--- src/rtl/csr_unit_mw.sv ---
// Machine-mode CSR file and trap controller for the Memory/Writeback stage.
// Executes Zicsr ops and MRET, takes timer/external interrupts, and drives the flush/redirect strobe.
module csr_unit_mw #(
    parameter logic [31:0] RESET_MTVEC = 32'h0000_0000
) (
    input  logic        clk,
    input  logic        rst,
    input  logic [31:0] Instruction_DE,
    input  logic [31:0] ALU_result_DE,
    input  logic [31:0] PC_F,
    input  logic        Stall_MW,
    input  logic        timer_irq,
    input  logic        ext_irq,
    output logic [31:0] csr_rdata,
    output logic        csr_flush,
    output logic [31:0] csr_redirect
);
    localparam logic [6:0]  OP_SYSTEM = 7'b1110011;
    localparam logic [31:0] MRET_INSN = 32'h3020_0073;
    localparam logic [11:0] A_MSTATUS = 12'h300;
    localparam logic [11:0] A_MIE     = 12'h304;
    localparam logic [11:0] A_MTVEC   = 12'h305;
    localparam logic [11:0] A_MEPC    = 12'h341;
    localparam logic [11:0] A_MCAUSE  = 12'h342;
    localparam logic [11:0] A_MIP     = 12'h344;
    localparam logic [11:0] A_MCYCLE  = 12'hB00;
    localparam logic [11:0] A_MCYCLEH = 12'hB80;

    typedef enum logic {RUN, DRAIN} state_e;

    state_e      state_q, state_d;
    logic        mst_mie_q, mst_mie_d, mst_mpie_q, mst_mpie_d;
    logic [31:0] mie_q, mie_d, mtvec_q, mtvec_d, mepc_q, mepc_d, mcause_q, mcause_d;
    logic [63:0] mcycle_q, mcycle_d, mcycle_inc;

    logic [11:0] addr;
    logic [1:0]  op;
    logic        csr_op, is_mret, wr_en, irq_pend, ext_pend, take_mret, take_irq;
    logic [31:0] mip_w, csr_old, wnew;
    logic        unused_ok;

    assign addr      = Instruction_DE[31:20];
    assign op        = Instruction_DE[13:12];
    assign csr_op    = (Instruction_DE[6:0] == OP_SYSTEM) && (op != 2'b00);
    assign is_mret   = (Instruction_DE == MRET_INSN);
    assign unused_ok = ^{Instruction_DE[14], Instruction_DE[11:7], PC_F[1:0]};

    // Set/clear with rs1 == x0 are pure reads and must not touch the CSR.
    assign wr_en = rst && csr_op && !Stall_MW && ((op == 2'b01) || (Instruction_DE[19:15] != 5'd0));

    assign mip_w     = {20'd0, ext_irq, 3'd0, timer_irq, 7'd0};
    assign irq_pend  = mst_mie_q && ((mie_q & mip_w) != 32'd0);
    assign ext_pend  = ext_irq && mie_q[11];
    assign take_mret = rst && (state_q == RUN) && !Stall_MW && is_mret;
    assign take_irq  = rst && (state_q == RUN) && !Stall_MW && !is_mret && irq_pend;

    always_comb begin
        csr_old = 32'd0;
        case (addr)
            A_MSTATUS: csr_old = {24'd0, mst_mpie_q, 3'd0, mst_mie_q, 3'd0};
            A_MIE:     csr_old = mie_q;
            A_MTVEC:   csr_old = mtvec_q;
            A_MEPC:    csr_old = mepc_q;
            A_MCAUSE:  csr_old = mcause_q;
            A_MIP:     csr_old = mip_w;
            A_MCYCLE:  csr_old = mcycle_q[31:0];
            A_MCYCLEH: csr_old = mcycle_q[63:32];
            default:   csr_old = 32'd0;
        endcase
    end

    always_comb begin
        wnew = csr_old;
        case (op)
            2'b01:   wnew = ALU_result_DE;
            2'b10:   wnew = csr_old | ALU_result_DE;
            2'b11:   wnew = csr_old & ~ALU_result_DE;
            default: wnew = csr_old;
        endcase
    end

    assign csr_rdata    = (rst && csr_op) ? csr_old : 32'd0;
    assign csr_flush    = take_mret || take_irq;
    assign csr_redirect = take_mret ? mepc_q : (take_irq ? mtvec_q : 32'd0);

    always_comb begin
        state_d    = RUN;
        mst_mie_d  = mst_mie_q;
        mst_mpie_d = mst_mpie_q;
        mie_d      = mie_q;
        mtvec_d    = mtvec_q;
        mepc_d     = mepc_q;
        mcause_d   = mcause_q;
        mcycle_inc = mcycle_q + 64'd1;
        mcycle_d   = mcycle_inc;
        if (wr_en) begin
            case (addr)
                A_MSTATUS: begin mst_mie_d = wnew[3]; mst_mpie_d = wnew[7]; end
                A_MIE:     mie_d    = wnew & 32'h0000_0880;
                A_MTVEC:   mtvec_d  = {wnew[31:2], 2'b00};
                A_MEPC:    mepc_d   = {wnew[31:2], 2'b00};
                A_MCAUSE:  mcause_d = wnew;
                // The other half keeps counting, so a low-half write still carries upward.
                A_MCYCLE:  mcycle_d = {mcycle_inc[63:32], wnew};
                A_MCYCLEH: mcycle_d = {wnew, mcycle_inc[31:0]};
                default:   ;
            endcase
        end
        // Trap side effects land after the retiring CSR op, so they override its mstatus/mepc/mcause write.
        if (take_mret) begin
            mst_mie_d  = mst_mpie_q;
            mst_mpie_d = 1'b1;
            state_d    = DRAIN;
        end else if (take_irq) begin
            mepc_d     = {PC_F[31:2], 2'b00};
            mcause_d   = ext_pend ? 32'h8000_000B : 32'h8000_0007;
            mst_mpie_d = mst_mie_q;
            mst_mie_d  = 1'b0;
            state_d    = DRAIN;
        end
    end

    always_ff @(posedge clk) begin
        if (!rst) begin
            state_q    <= RUN;
            mst_mie_q  <= 1'b0;
            mst_mpie_q <= 1'b0;
            mie_q      <= 32'd0;
            mtvec_q    <= {RESET_MTVEC[31:2], 2'b00};
            mepc_q     <= 32'd0;
            mcause_q   <= 32'd0;
            mcycle_q   <= 64'd0;
        end else begin
            state_q    <= state_d;
            mst_mie_q  <= mst_mie_d;
            mst_mpie_q <= mst_mpie_d;
            mie_q      <= mie_d;
            mtvec_q    <= mtvec_d;
            mepc_q     <= mepc_d;
            mcause_q   <= mcause_d;
            mcycle_q   <= mcycle_d;
        end
    end
endmodule

--- config.mk ---
export PLATFORM = ihp-sg13g2
export DESIGN_NAME = csr_unit_mw
export DESIGN_NICKNAME = d
export VERILOG_FILES = /design/src/rtl/csr_unit_mw.sv
export SDC_FILE = /design/constraint.sdc
export NUM_CORES = 1
export LEC_CHECK = 0
export BUFFER_PORTS_ARGS = -buffer_cell sg13g2_buf_2
export CAP_MARGIN = 40
export CORE_MARGIN = 25
export CORE_UTILIZATION = 60
export CTS_BUF_LIST = sg13g2_buf_16
export CTS_CLUSTER_SIZE = 6
export DETAILED_ROUTE_END_ITERATION = 7
export PLACE_DENSITY_LB_ADDON = 0.08
export SYNTH_ARGS = -nofsm -noshare
export SYNTH_HDL_FRONTEND = slang
export SYNTH_SLANG_ARGS = --single-unit
--- constraint.sdc ---
create_clock -name clk -period 2.4 [get_ports clk]
set_clock_uncertainty 0.15 [all_clocks]
set_input_delay 0.12 -clock clk [delete_from_list [all_inputs] [get_ports clk]]
set_output_delay 0.12 -clock clk [all_outputs]
set_load 0.01 [all_outputs]
==> results.yml <==
run_status:
  status: "finished with violations"
  violations: "max-fanout violations"
detailed_routing:
  wl_metal3_um: 26000
  avgRoutedWirePerCell_um: 31.2
  drc: 0
  routed-wl-metal4_um: 4200
  routed.top_layer: "Metal5"
  vias_per_cell: 6.52
  drtIter0Drc: 990
  wl_metal2_um: 28000
  ant_nets: 0
  num_vias: 12200
  drt_pass1_iterations: 5
  wl_um: 58400
logic_synthesis:
  synth-seq-cells: 163
  synth.most_common_cell: "o21ai_1"
  ys.flop_type: "dfrbpq_1"
  netlist_top_cells_count: "o21ai_1 (209), nand3_1 (176), dfrbpq_1 (163)"
  yosys.area.top_type: "dfrbpq_1"
  synthCells: 1442
  syn_area_mm2: 0.0209
  synth.avg_cell_area_um2: 14.5
  yosys_warnings: 1
  synthTopCellsByArea: "dfrbpq_1 (38%), o21ai_1 (9.1%), nand3_1 (7.6%)"
  synth_cell_types: 37
  synth_top_cell_area_share: 0.382
  synth.yosys.seq_area_share: 0.382
grt:
  antenna_found_initial: 0
  grt.total_usage: 0.136
  grt_max_degree: 17
  grt_first_pass_wirelength_um: 86700
  grt.overflow.total: 0
  grt_pass1_vias: 11900
final_layout:
  final_area_mm2: 0.0259
  seqCellArea_mm2: 0.00799
  areaGrowthSynthToFinish_pct: 24.2
  final_util: 0.770
  fillCellCount: 1466
  multiInputGateArea_mm2: 0.0108
  drive_above_1_share: 0.131
  diodes: 0
  layout.nets: 1969
sta:
  slew_headroom: 0.775
  fanout_violations: 1
  fin_tns_setup_ns: 0
  worst_pin_slew_ns: 0.563
  slew_violations: 0
  finalSetupViolCount: 0
  hold_violations: 0
  whs_ns: 0.0460
  rsz0062_at_grt: "false"
  fmax_ghz: 0.445
  fin_crit_sh: 0.936
  final_period_minus_worst_setup_slack_ns: 2.25
floorplan:
  fp.dieW_um: 237
  fp.coreArea_mm2: 0.0337
  die_area_mm2: 0.0560
  taps: 0
  start_util: 0.620
  pin_count: 166
  rows: 48
  die_h_um: 237
worst_setup_path:
  reg2reg_slack_ns: 0.32
  startpoint_type: "primary input"
  worst_ep_arrival_time_ns: 1.98
  r2r_start: "mcycle_q[20]"
  crit_buf_inv: 6
  critPathSlowestCell: "dlygate4sd3_1"
  path_depth: 11
  crit_chain: "dlygate4sd3_1 -> buf_2 -> nor3_1 -> nand3_1 -> nor2_2 -> buf_4 -> buf_1 -> buf_1 -> nand2_1 -> o21ai_1 -> buf_2"
  critPathKind: "in -> out"
  max_stage_delay_ns: 0.36
  r2r_end: "mcycle_q[50]"
  r2r_cells: 9
  crit_fanout: 7
  crit_path_end_kind: "output port"
  required_ns: 2.13
  critPathLaunch: "Stall_MW"
  path_delay_family: "buffers and inverters"
  crit_path_end: "csr_redirect[25]"
placed_design:
  placed_area_mm2: 0.0231
  port_buffers: 163
  dp_hpwl_um: 46200
  place_congestion: 0.586
clock_network:
  insertion_delay_ns: 0.29
  clockBufferDepth: 3
  cts_tree: "done"
  cts.clk_slew.worst_paths_ns: 0.02
  cts_made_buffers: 49
  cts_sinks: 163
  cts-root-buf: "buf_16"
  ctsHtreeMaxLevel: 5
power:
  leakage_nw: 672
  worst_ir_drop_vdd_mv: 5.92
  power_density_mw_per_mm2: 314
worst_hold_path:
  hp-class: "in -> reg"
job:
  drv_cap: 0
[layout make-up]
class                      instances  area share
sequential                       163       0.308
timing repair buffer             389       0.137
inverter                          27     0.00574
clock buffer                      49      0.0857
multi-input combinational       1075       0.417
tie                              163      0.0456
clock inverter                     3    0.000630
[worst reg2reg max path, delay by kind of cell (launching register included)]
kind	cells	stage delay [ns]
AND/OR/NAND/NOR	5	0.99
AO/OA/AOI/OAI	1	0.04
flip-flops	1	0.26
buffers and inverters	2	0.33
XOR/XNOR	1	0.16
[cells by family (layout without fill, tap and decap cells)]
group / count (synthesis) / after routing / synth area share
AOI/OAI and AO/OA: 369 / 369 / 0.168
xor gates and xnor gates: 60 / 60 / 0.0417
buffers and inverters: 203 / 468 / 0.0991
DFF: 163 / 163 / 0.382
muxes: 35 / 35 / 0.0304
other: 1 / 163 / 0.000348
and+or+nand+nor: 611 / 611 / 0.278
[placed cells by master (no fill, tap or decap), types with 2 or more instances in the layout]
master / n
buf_1: 169
nand2b_1: 9
nand2_1: 109
or3_1: 5
nor4_1: 20
and4_1: 47
nand3b_1: 5
mux2_1: 35
buf_8: 5
a22oi_1: 33
nor2b_1: 34
and3_1: 23
dlygate4sd3_1: 35
nor3_1: 17
or2_1: 7
inv_1: 29
buf_2: 179
dfrbpq_1: 163
a21o_1: 9
nand3_1: 176
and2_1: 42
xor2_1: 29
nor2_1: 59
a21oi_1: 106
a221oi_1: 12
tiehi: 163
xnor2_1: 31
buf_16: 49
nor3_2: 5
o21ai_1: 209
nor2_2: 2
or4_1: 5
nand4_1: 43
[per-layer routing]
layer | track usage | vias up
Metal1 | - | 5950
Metal2 | 0.324 | 5612
Metal3 | 0.220 | 602
Metal4 | 0.0127 | 25
Metal5 | 0 | -
[stage by stage]
| step | setup slack (ns) | instances | power (mW) |
|---|---|---|---|
| floorplan | 0.755 | 1604 | 3.92 |
| global placement | 0.286 | 1781 | 4.03 |
| detailed placement | 0.213 | 1782 | 4.04 |
| CTS | 0.0936 | 1869 | 8.11 |
| global route | 0.0257 | 1869 | 8.28 |
| finish | 0.153 | 1869 | 8.14 |
[worst min-delay path by stage]
stage	startpoint	endpoint	slack [ns]	cells after the start
2_1_floorplan	PC_F[20]	mepc_q[20]	0.10	2
3_3_place_gp	mcause_q[25]	mcause_q[25]	0.12	2
3_5_place_dp	mcause_q[20]	mcause_q[20]	0.13	2
4_1_cts	rst	mie_q[7]	0.02	4
5_1_grt	ALU_result_DE[0]	mcycle_q[0]	0.07	3
6_report	rst	mie_q[7]	0.05	4
[flip-flops by register name, summed over array words and instances (netlist names)]
name	flops
mcycle_q	64
mst_mie_q	1
state_q	1
mtvec_q	30
mepc_q	32
mst_mpie_q	1
mcause_q	32
mie_q	2
[what timing repair did]
item | CTS | global route
hold buffers | 35 | 0
gates resized for setup | 0 | 1
setup endpoints to repair | 0 | 7
endpoints found under the hold margin | 39 | 0
setup buffers | 0 | 0
[where the power goes]
group          internal [mW]  switching, mW  total, mW
sequential              3.69        0.00282       3.69
combinational          0.137          0.235      0.372
clock                   2.96           1.12       4.08
No activity file was read; power rests on OpenSTA's default activity.
